--- config.mk ---
export PLATFORM = ihp-sg13g2
export DESIGN_NAME = hazard_stall_ctrl
export DESIGN_NICKNAME = d
export VERILOG_FILES = /design/src/rtl/hazard_stall_ctrl_pkg.sv /design/src/rtl/hazard_stall_ctrl_mem_wait_fsm.sv /design/src/rtl/hazard_stall_ctrl.sv
export SDC_FILE = /design/constraint.sdc
export NUM_CORES = 1
export LEC_CHECK = 0
export ABC_AREA = 1
export BUFFER_PORTS_ARGS = -buffer_cell sg13g2_buf_4
export CORE_ASPECT_RATIO = 2
export CORE_MARGIN = 22
export CORE_UTILIZATION = 35
export CTS_CLUSTER_DIAMETER = 50
export DETAILED_ROUTE_END_ITERATION = 16
export SKIP_LAST_GASP = 1
export SLEW_MARGIN = 0
export SYNTH_ARGS = -nofsm -noshare
export SYNTH_HDL_FRONTEND = slang
export SYNTH_SLANG_ARGS = --single-unit
--- constraint.sdc ---
create_clock -name clk -period 1.2 [get_ports clk]
set_input_delay 0.24 -clock clk [delete_from_list [all_inputs] [get_ports clk]]
set_output_delay 0.24 -clock clk [all_outputs]
set_load 0.05 [all_outputs]
--- src/rtl/hazard_stall_ctrl_pkg.sv ---
// hazard_stall_ctrl_pkg: shared types and default latencies for the hazard/stall controller
package hazard_stall_ctrl_pkg;
  localparam int SB_RW = 8;
  localparam int SB_CW = 8;
  localparam int DEF_LOAD_LAT = 1;
  localparam int DEF_WB_LAT = 3;
  localparam int DEF_BR_EXTRA = 1;
  localparam int DEF_MAX_WAIT = 15;
  typedef enum logic [1:0] {IDLE, WAIT, ERR} mem_state_e;
  // cnt runs BR_EXTRA past the non-branch latency so a branch reader ages out too
  typedef struct packed {
    logic valid;
    logic [SB_RW-1:0] rd;
    logic [SB_CW-1:0] cnt;
  } sb_entry_t;
endpackage

--- src/rtl/hazard_stall_ctrl_mem_wait_fsm.sv ---
// mem_wait_fsm: freezes the pipeline during data-memory wait states, with a sticky timeout
module mem_wait_fsm
  import hazard_stall_ctrl_pkg::*;
#(
  parameter int MAX_WAIT = DEF_MAX_WAIT,
  parameter int CNTW = 4
) (
  input  logic            clk,
  input  logic            nrst,
  input  logic            mem_req,
  input  logic            dmem_ready,
  output logic            freeze,
  output logic            mem_err,
  output logic [CNTW-1:0] wait_cnt
);
  mem_state_e state, state_n;
  logic [CNTW-1:0] cnt_n;
  logic freeze_raw;
  always_ff @(posedge clk)
    if (!nrst) begin
      state <= IDLE;
      wait_cnt <= '0;
    end else begin
      state <= state_n;
      wait_cnt <= cnt_n;
    end
  always_comb begin
    state_n = state;
    cnt_n = wait_cnt;
    freeze_raw = 1'b0;
    case (state)
      IDLE: if (mem_req && !dmem_ready) begin
        freeze_raw = 1'b1;
        state_n = WAIT;
        cnt_n = CNTW'(1);
      end
      WAIT: begin
        freeze_raw = !dmem_ready;
        if (dmem_ready) begin
          state_n = IDLE;
          cnt_n = '0;
        end else if (wait_cnt == CNTW'(MAX_WAIT)) state_n = ERR;
        else cnt_n = wait_cnt + 1'b1;
      end
      ERR: freeze_raw = 1'b1;
      default: state_n = IDLE;
    endcase
  end
  assign freeze = nrst & freeze_raw;
  assign mem_err = state == ERR;
endmodule

--- src/rtl/hazard_stall_ctrl.sv ---
// hazard_stall_ctrl: ID-stage scoreboard hazard detection driving stall, bubble and memory-wait freeze
module hazard_stall_ctrl
  import hazard_stall_ctrl_pkg::*;
#(
  parameter int NREG = 32,
  parameter int RW = $clog2(NREG),
  parameter int DEPTH = 4,
  parameter int FWD_EN = 1,
  parameter int LOAD_LAT = DEF_LOAD_LAT,
  parameter int WB_LAT = DEF_WB_LAT,
  parameter int BR_EXTRA = DEF_BR_EXTRA,
  parameter int MAX_WAIT = DEF_MAX_WAIT,
  parameter int CNTW = 4
) (
  input  logic            clk,
  input  logic            nrst,
  input  logic            id_valid,
  input  logic [RW-1:0]   id_rs1,
  input  logic [RW-1:0]   id_rs2,
  input  logic            id_use_rs1,
  input  logic            id_use_rs2,
  input  logic [RW-1:0]   id_rd,
  input  logic            id_we,
  input  logic            id_is_load,
  input  logic            id_is_branch,
  input  logic            flush,
  input  logic            mem_req,
  input  logic            dmem_ready,
  output logic            stall_f,
  output logic            bubble_d,
  output logic            freeze,
  output logic            mem_err,
  output logic [CNTW-1:0] wait_cnt
);
  sb_entry_t sb [DEPTH];
  sb_entry_t ins;
  logic [SB_CW-1:0] need1, need2;
  logic hazard, stall_raw;
  mem_wait_fsm #(.MAX_WAIT(MAX_WAIT), .CNTW(CNTW)) u_mem (
    .clk(clk), .nrst(nrst), .mem_req(mem_req), .dmem_ready(dmem_ready),
    .freeze(freeze), .mem_err(mem_err), .wait_cnt(wait_cnt)
  );
  function automatic sb_entry_t aged(input sb_entry_t e);
    return '{valid: e.valid, rd: e.rd, cnt: e.cnt == '0 ? '0 : e.cnt - 1'b1};
  endfunction
  function automatic logic src_hazard(input logic [RW-1:0] rs, input logic use_rs,
                                      input logic br, input logic [SB_CW-1:0] need);
    return use_rs && rs != '0 && (br ? need != '0 : need > SB_CW'(BR_EXTRA));
  endfunction
  // walk oldest to youngest so the youngest matching writer wins
  always_comb begin
    need1 = '0;
    need2 = '0;
    for (int i = DEPTH - 1; i >= 0; i--) begin
      need1 = sb[i].valid && sb[i].rd == SB_RW'(id_rs1) ? sb[i].cnt : need1;
      need2 = sb[i].valid && sb[i].rd == SB_RW'(id_rs2) ? sb[i].cnt : need2;
    end
  end
  assign hazard = src_hazard(id_rs1, id_use_rs1, id_is_branch, need1)
                | src_hazard(id_rs2, id_use_rs2, id_is_branch, need2);
  assign stall_raw = id_valid & hazard & ~flush;
  assign stall_f = nrst & ~freeze & stall_raw;
  assign bubble_d = nrst & ~freeze & (stall_raw | flush);
  assign ins.valid = id_valid & id_we & (id_rd != '0) & ~stall_raw & ~flush;
  assign ins.rd = SB_RW'(id_rd);
  assign ins.cnt = SB_CW'(FWD_EN != 0 ? (id_is_load ? LOAD_LAT : 0) + BR_EXTRA : WB_LAT + BR_EXTRA);
  always_ff @(posedge clk)
    if (!nrst) sb <= '{default: '0};
    else if (!freeze) begin
      sb[0] <= ins;
      for (int i = 1; i < DEPTH; i++) sb[i] <= aged(sb[i-1]);
    end
endmodule
After elaboration in Yosys (flattened, before gate mapping). Index checks and enable logic that the tools add are counted.

Register bits: 62. Bits of input ports: 26. Output and inout bits: 8.

Add/subtract/negate cells: 5. $lt $le $gt $ge: 2. Equal/unequal tests: 14. Mux-type cells: 24. Bitwise gates (word level): 16. Reductions and logical operators: 26.

Operators by type and width (number): two-way mux 8 bit (11); == test 5 bit (8); zero test 8 bit (3); subtractor 8 x 1 -> 8 bit (second input constant) (3); > comparator 8 x 1 -> 1 bit (second input constant) (2); nonzero test 8 bit (2); nonzero test 5 bit (3); logical AND 1 bit (13); two-way mux 4 bit (3); AND 1 bit (10); case mux 4 bit (2 select lines) (1); two-way mux 2 bit (3); case mux 2 bit (3 select lines) (1); AND reduction 3 bit (2); adder 4 x 1 -> 4 bit (second input constant) (1); == test 4 bit (second input constant) (1); two-way mux 1 bit (4); NOT 1 bit (4); != test 3 x 2 -> 1 bit (second input constant) (1); != test 3 bit (second input constant) (1); case mux 1 bit (3 select lines) (1); adder 1 x 1 -> 2 bit (second input constant) (1); == test 2 x 1 -> 1 bit (second input constant) (1); == test 2 bit (second input constant) (1); other kinds (5) (6).

Logic depth before layout (Yosys ltp). Gate-level depths: netlist of run 1.

Word-level depth: 15. Mapped depth: 15. Depth with buffers taken out: 15.

Modules after synthesis. A second synthesis of run 1 with hierarchy kept.

Cells, all modules: 328. Area total of the unflattened synthesis: 4664.8 um2.

By module, submodules not included: hazard_stall_ctrl (instances 1, cells each 281, area each 3995.3 um2, sequential area each 1812.6 um2); mem_wait_fsm (instances 1, cells each 47, area each 669.5 um2, sequential area each 293.9 um2).

Least setup slack after synthesis of run 1. No wires, ideal clock.

Path kind: in2out. Start: input id_rs1[2]. End: output bubble_d. Arrival: 1.185 ns. Slack: -0.225 ns. Stages: 11. Buffers on the path: 0. Cell sequence: xor2_1 > nor3_1 > nand2_1 > nor2b_1 > nand2_1 > nand2_1 > nand2_1 > nand2_1 > nand2_2 > nand2_2 > a21oi_1.

Longest elaborated chain between the ends: 14. Elaborated cells between the ends (all ways): 23. Classes of those cells: 1 x order compare; 4 x eq/ne; 5 x mux; 5 x bitwise; 8 x reduce/logical.

RTL lines: start: declaration (line hazard_stall_ctrl.sv:18) `input logic [RW-1:0] id_rs1,`; == test 5 bit (line hazard_stall_ctrl.sv:55) `need1 = sb[i].valid && sb[i].rd == SB_RW'(id_rs1) ? sb[i].cnt : need1;`; logical AND 1 bit (line hazard_stall_ctrl.sv:55); two-way mux 8 bit (4 in a row) (line hazard_stall_ctrl.sv:55); > comparator 8 x 1 -> 1 bit or nonzero test 8 bit (tied branches) (line hazard_stall_ctrl.sv:48) `return use_rs && rs != '0 && (br ? need != '0 : need > SB_CW'(BR_EXTRA));`; two-way mux 1 bit (line hazard_stall_ctrl.sv:48); logical AND 1 bit * (line hazard_stall_ctrl.sv:48); OR 1 bit * (line hazard_stall_ctrl.sv:60) `| src_hazard(id_rs2, id_use_rs2, id_is_branch, need2);`; AND 1 bit * (2 in a row) (line hazard_stall_ctrl.sv:61) `assign stall_raw = id_valid & hazard & ~flush;`; OR 1 bit * (line hazard_stall_ctrl.sv:63) `assign bubble_d = nrst & ~freeze & (stall_raw | flush);`; AND 1 bit * (line hazard_stall_ctrl.sv:63); end: declaration (line hazard_stall_ctrl.sv:30) `output logic bubble_d,`.

Every way passes the cells marked *; elsewhere a longest branch is shown, timed or not.

Worst setup path in the final report of run 1.
Start: register sb[25] in the netlist's numbering. End: output stall_f.

Longest elaborated chain between the ends: 12. Elaborated cells between the ends (all ways): 22. Classes of those cells: 2 x order compare; 2 x eq/ne; 8 x mux; 4 x bitwise; 6 x reduce/logical.

RTL lines: start: declaration (line hazard_stall_ctrl.sv:35) `sb_entry_t sb [DEPTH];`; == test 5 bit (on tied branches) (line hazard_stall_ctrl.sv:55, hazard_stall_ctrl.sv:56); logical AND 1 bit (on tied branches) (line hazard_stall_ctrl.sv:55, hazard_stall_ctrl.sv:56); two-way mux 8 bit (on tied branches) (3 in a row) (line hazard_stall_ctrl.sv:55, hazard_stall_ctrl.sv:56); > comparator 8 x 1 -> 1 bit or nonzero test 8 bit (tied branches) (line hazard_stall_ctrl.sv:48); two-way mux 1 bit (line hazard_stall_ctrl.sv:48); logical AND 1 bit (line hazard_stall_ctrl.sv:48); OR 1 bit * (line hazard_stall_ctrl.sv:60); AND 1 bit * (2 in a row) (line hazard_stall_ctrl.sv:61); AND 1 bit * (line hazard_stall_ctrl.sv:62) `assign stall_f = nrst & ~freeze & stall_raw;`; end: declaration (line hazard_stall_ctrl.sv:29) `output logic stall_f,`.

Marks and branches as above.

==> results of run 1 <==
==> layout by cell type, fill, tap and decap left out, drive strengths merged <==
master    n
nor3     13
dfrbpq   43
tiehi    43
inv      45
nand3     7
nor2     36
a21oi    20
nand2    82
buf     128
xor2     17
nor2b     9
and3      1
a21o      1
xnor2     3
nand2b    6
o21ai    40
nor4      3
nand4     5
==> path summary, 6_finish.rpt <==
path	start	end	slack [ns]	cells past startpoint
worst max-delay path	sb[25]	stall_f	-0.34	13
worst max register to register	sb[60]	sb[67]	-0.16	14
worst min-delay path	nrst	u_mem.wait_cnt[0]	0.24	3
worst min register to register	u_mem.wait_cnt[1]	u_mem.wait_cnt[1]	0.31	2
==> registers in the layout, indices dropped and copies added (netlist names) <==
register and cells:
u_mem.wait_cnt 4, u_mem.state 2, sb 37
==> cells by family after synthesis <==
family | after synthesis | share of synthesized area, %
xor gates and xnor gates | 20 | 6.349
and+or+nand+nor | 162 | 28.41
DFF | 43 | 46.07
buffers and inverters | 46 | 6.825
other | 1 | 0.1587
AOI/OAI and AO/OA | 61 | 12.18
==> critical path: stages, from the launching register on <==
cell	delay, ns
dfrbpq_2	0.19
buf_4	0.08
nand2_1	0.04
nand3_1	0.16
nor3_2	0.12
nor2b_1	0.05
nand2_1	0.04
nand2_2	0.05
nand2_2	0.03
nand2_2	0.05
nand2_2	0.04
nand2_2	0.06
nor3_2	0.10
buf_8	0.11
==> area by class of cell <==
type | instances | area (µm²)
clock buffers | 9 | 212.3
clock inverters | 5 | 27.22
fillers | 808 | 6408
inverters | 40 | 261.3
multi-input cells | 243 | 2263
flip-flops and latches | 43 | 2125
tie cells | 43 | 312.1
repair buffers | 119 | 1194
==> routing by layer <==
layer	wire length [µm]	track usage [%]	vias to the layer above
Metal5	0	0	-
Metal4	489	0.2410	0
Metal3	3999	7.499	66
Metal2	5840	16.59	1180
Metal1	-	-	1395
==> through the flow <==
| step | cell area, µm² | TNS (ns) | hold slack (ns) |
|---|---|---|---|
| floorplan | 4922 | -0.2088 | 0.2569 |
| global placement | 5946 | -0.8407 | 0.2901 |
| detailed placement | 5946 | -0.9150 | 0.3038 |
| CTS | 6316 | -0.8221 | 0.2225 |
| global route | 6394 | -1.171 | 0.2353 |
| finish | 6394 | -0.8084 | 0.2363 |
==> timing repair <==
item,in CTS,in global routing
cloned,0,0
setup endpoints to repair,4,6
setup buffers,5,1
resized for setup,23,15
pin swaps,17,14
==> power by group through the flow <==
stage | Combinational (W) | Clock [W] | Sequential, W
final | 0.000397 | 0.000942 | 0.00205
after global routing | 0.000437 | 0.00102 | 0.00205
after CTS | 0.000388 | 0.000962 | 0.00204
after detailed placement | 0.000373 | 0 | 0.00206
after global placement | 0.000366 | 0 | 0.00206
after floorplan | 0.000185 | 0 | 0.00206
==> results.toml, run 1 <==
[detailed_routing]
drt_iter0_drc = 132
drc = 0
first_pass_iters = 4
drt_wl_total_um = 10330
vias = 2641
vias_per_cell = 5.261
postRouteAntennaNets = 0
avgRoutedWirePerCell_um = 20.58

[pwr]
p_per_area_nw_per_um2 = 529.3
sw_frac_of_total_pct = 18.68
p_int_w = 0.002752
comb_power_share_pct = 11.7
p_clk_share_pct = 27.8
p_seq_share_pct = 60.4
p_switching_w = 0.0006322
power.leakage_nw = 425.0
ir_worst_vdd_v = 0.006809
power_w = 0.003385

[synth]
syn_area_um2 = 4572
syn_inst = 333
ys_seq_area_share_pct = 46.07
post_synth_num_cell_types = 25
synth.most_common_cell = "nand2_1"
syn_avg_cell_area_um2 = 13.73
synthTopCellsByCount = "nand2_1 (78), dfrbpq_1 (43), o21ai_1 (40)"
synth_top_flop_cell = "dfrbpq_1"
synth_area_leader_cell = "dfrbpq_1"
synth_seq_cells = 43
synth_top_area_share_pct = 46.07
yosys_warnings = 1
synth.area.top_cells = "dfrbpq_1 (46%), nand2_1 (12%), o21ai_1 (7.9%), nor2_1 (5.6%), xor2_1 (5.4%)"

[clock_tree]
htreeDepth = 3
clock_latency_ns = 0.18
path_clk_slew_ns = 0.03
clock-root-buffer = "buf_8"
clock_sinks = 43
tritoncts = "built"
hold_buffers = 0
clock_path_buffers = 2
numCtsBuffers = 9

[sta]
final_hold_viol_count = 0
fmax_mhz = 649.1
period_share_pct = 128.4
rsz0062_at_grt = "yes"
max_slew.worst_pin.slew_ns = 0.2188
setup_viol_count_final = 3
relSlewSlack_pct = 91.27
fin_worst_skew_ns = 0.005563
finalMaxSlewViolations = 0
fin_ws_ns = -0.3405
fin_crit_ns = 1.541
drv_fanout = 0

[hold_path]
worstHoldPathType = "in -> reg"

[finish]
drive_above_1_share_pct = 20.72
syn_to_final_growth_pct = 39.84
utilization_pct = 49.94
finalNonFillerCells = 502
nets = 525
n_antenna_cell = 0

[worst_setup_path]
worst_ep_required_time_ns = 0.96
criticalPathCategory = "reg -> out"
cp.arrival_ns = 1.30
critPathLaunchType = "register"
end_kind = "output port"
worstPathMaxFanout = 3

[floorplan]
core_area_um2 = 12800
initial_core_util_pct = 35.71
die_h_um = 205.6
ioPinCount = 34
die_w_um = 124.8
num_rows = 42
n_tap_cell = 0
die_area_um2 = 25670

[run]
max_cap_viol_count = 0

[grt]
grt_pass1_vias = 2491
antenna_found_initial = 0
grt_pass1_wl_um = 16050
overflow = 0
grt_max_degree = 9
grt_usage_pct = 5.773

[place]
dp_slack_ns = -0.3299
routabilityCongestion = 0.5514
portBuffers = 33
dp.cells = 482
hpwl_um = 8642

[outcome]
status = "finished, violations left"
violations = "negative setup slack"
No activity file was read; power rests on OpenSTA's default activity.
==> run 2: changes to the inputs <==
Settings changed: CORE_UTILIZATION 35 to 58, GPL_ROUTABILITY_DRIVEN set to 0, PLACE_DENSITY set to 0.82.
==> run 2 against run 1 <==
Effect of this change: the flow still finishes with violations (negative setup slack); clock skew down 0.0014 ns; combinational power up 3%; power down 9.5%; register-to-register slack worse by 0.49 ns; critical path depth up 9; fmax down 17%; hold slack worse by 0.062 ns; setup slack worse by 0.31 ns; sequential share of layout area down 0.40 points; core utilization up 33 points.
==> results.toml, run 2 (synthesis gave the netlist of run 1 again) <==
[worst_setup_path]
critPathLaunchType = "register"
criticalPathCategory = "reg -> reg"
worstReg2RegStart = "sb[0]"
cp.arrival_ns = 1.93
reg2reg_depth = 22
r2r_slack_ns = -0.65
worst_ep_required_time_ns = 1.29
end_kind = "register"
reg2reg_to = "sb[0]"
worstPathMaxFanout = 2

[clock_tree]
hold_buffers = 0
clock_latency_ns = 0.23
clock_path_buffers = 2
path_clk_slew_ns = 0.05
clock_sinks = 43
numCtsBuffers = 9
clock-root-buffer = "buf_4"
htreeDepth = 3
tritoncts = "built"

[sta]
max_slew.worst_pin.slew_ns = 0.2268
fin_worst_skew_ns = 0.004151
setup_viol_count_final = 4
setup_tns_ns = -1.730
final_hold_viol_count = 0
drv_fanout = 0
fmax_mhz = 541.2
fin_crit_ns = 1.848
fin_ws_ns = -0.6476
period_share_pct = 154.0
finalMaxSlewViolations = 0
relSlewSlack_pct = 90.95
rsz0062_at_grt = "yes"

[finish]
final_common_cell = "buf_1"
final_area_um2 = 6483
utilization_pct = 83.29
regMostFlops = "sb"
finalNonFillerCells = 524
syn_to_final_growth_pct = 41.79
drive_above_1_share_pct = 20.61
fill_cells = 341
multi_input_area_um2 = 2241
nets = 547
seqCellArea_um2 = 2128
mostFrequentLayoutCells = "buf_1 (94), nand2_1 (67), buf_4 (43), tiehi (43), o21ai_1 (40)"
n_antenna_cell = 0
largest_reg_flops = 37
reg_top3 = "sb x37, u_mem.wait_cnt x4, u_mem.state x2"

[hold_path]
worstHoldPathType = "in -> reg"
hold_path_startpoint = "nrst"
whs_endpoint = "u_mem.wait_cnt[0]"
whs_path_depth = 3

[grt]
grt_usage_pct = 8.461
grt_pass1_wl_um = 16190
grt_max_degree = 9
antenna_found_initial = 0
overflow = 0
grt_pass1_vias = 2544

[floorplan]
die_w_um = 106.8
initial_core_util_pct = 58.74
n_tap_cell = 0
ioPinCount = 34
die_h_um = 169.6
num_rows = 33
die_area_um2 = 18110
core_area_um2 = 7784

[run]
max_cap_viol_count = 0

[place]
portBuffers = 33
postPlaceCellArea_um2 = 5973
dp.cells = 483
hpwl_um = 8189

[outcome]
status = "finished, violations left"
violations = "negative setup slack"

[detailed_routing]
drc = 0
drt_iter0_drc = 213
avgRoutedWirePerCell_um = 20.70
vias_per_cell = 5.401
vias = 2830
first_pass_iters = 4
postRouteAntennaNets = 0
drt_wl_total_um = 10850

[pwr]
power.leakage_nw = 121.5
ir_worst_vdd_v = 0.006098
p_per_area_nw_per_um2 = 472.2
[run 2: cell count changes in the layout (fill, tap and decap cells not counted), moves of 3 or more]
cell    previous run  this run
buf_4             33        43
nor3_1             5         8
buf_1             76        94
nor3_2             8         5
buf_8             14         6
[run 2: repair_timing]
| action | CTS | global route |
|---|---|---|
| setup buffers | 3 | 25 |
| pin swaps | 3 | 18 |
| gates resized for setup | 14 | 24 |
| endpoints found under the hold margin | 0 | 0 |
| setup endpoints to repair | 4 | 4 |
[run 2: power breakdown]
part / switching [W] / internal (W)
registers: 0.0000349 / 0.00201
clock network: 0.000326 / 0.000288
logic: 0.000224 / 0.000183
[run 2: worst max-delay path, cell delays in order, from the launching register on]
cell	delay, ns
dfrbpq_1	0.20
buf_1	0.07
buf_1	0.07
buf_1	0.07
buf_1	0.07
buf_1	0.07
buf_1	0.06
buf_1	0.06
buf_1	0.07
buf_1	0.07
buf_1	0.07
buf_1	0.07
buf_1	0.07
buf_1	0.06
buf_1	0.08
buf_1	0.09
buf_1	0.08
buf_1	0.06
buf_1	0.06
buf_1	0.07
buf_1	0.07
nand2_1	0.05
o21ai_1	0.06
[run 2: worst max-delay path by stage]
stage / start / to / slack [ns]
after floorplan: id_rs1[3] / stall_f / -0.14
after CTS: sb[42] / stall_f / -0.43
after global routing: sb[0] / sb[0] / -0.79
after detailed placement: id_rs1[1] / stall_f / -0.31
final: sb[0] / sb[0] / -0.65
after global placement: id_rs1[1] / stall_f / -0.29
[run 2: cell type report]
| class | count | share of cell area, % |
|---|---|---|
| Clock buffer | 9 | 2.015 |
| Clock inverter | 5 | 0.4198 |
| Inverter | 40 | 4.058 |
| Multi-Input combinational cell | 243 | 34.56 |
| Sequential cell | 43 | 32.83 |
| Tie cell | 43 | 4.814 |
| Timing Repair Buffer | 141 | 21.30 |
[run 2: metrics by stage]
stage	hold slack, ns	total power (W)	setup WS (ns)
after global routing	0.1558	0.003165	-0.7859
final	0.1746	0.003061	-0.6476
after global placement	0.2935	0.002421	-0.2918
after floorplan	0.2569	0.002244	-0.1436
after CTS	0.1649	0.003041	-0.4336
after detailed placement	0.2974	0.002430	-0.3068
[run 2: metal layers]
| layer | vias to the layer above | GRT usage (%) | routed length, µm | part of all wire (%) |
|---|---|---|---|---|
| Metal1 | 1442 | - | - | - |
| Metal2 | 1272 | 25.87 | 6367 | 59 |
| Metal3 | 116 | 9.789 | 3676 | 34 |
| Metal4 | 0 | 0.2170 | 802 | 7.4 |
| Metal5 | - | 0 | 0 | 0 |
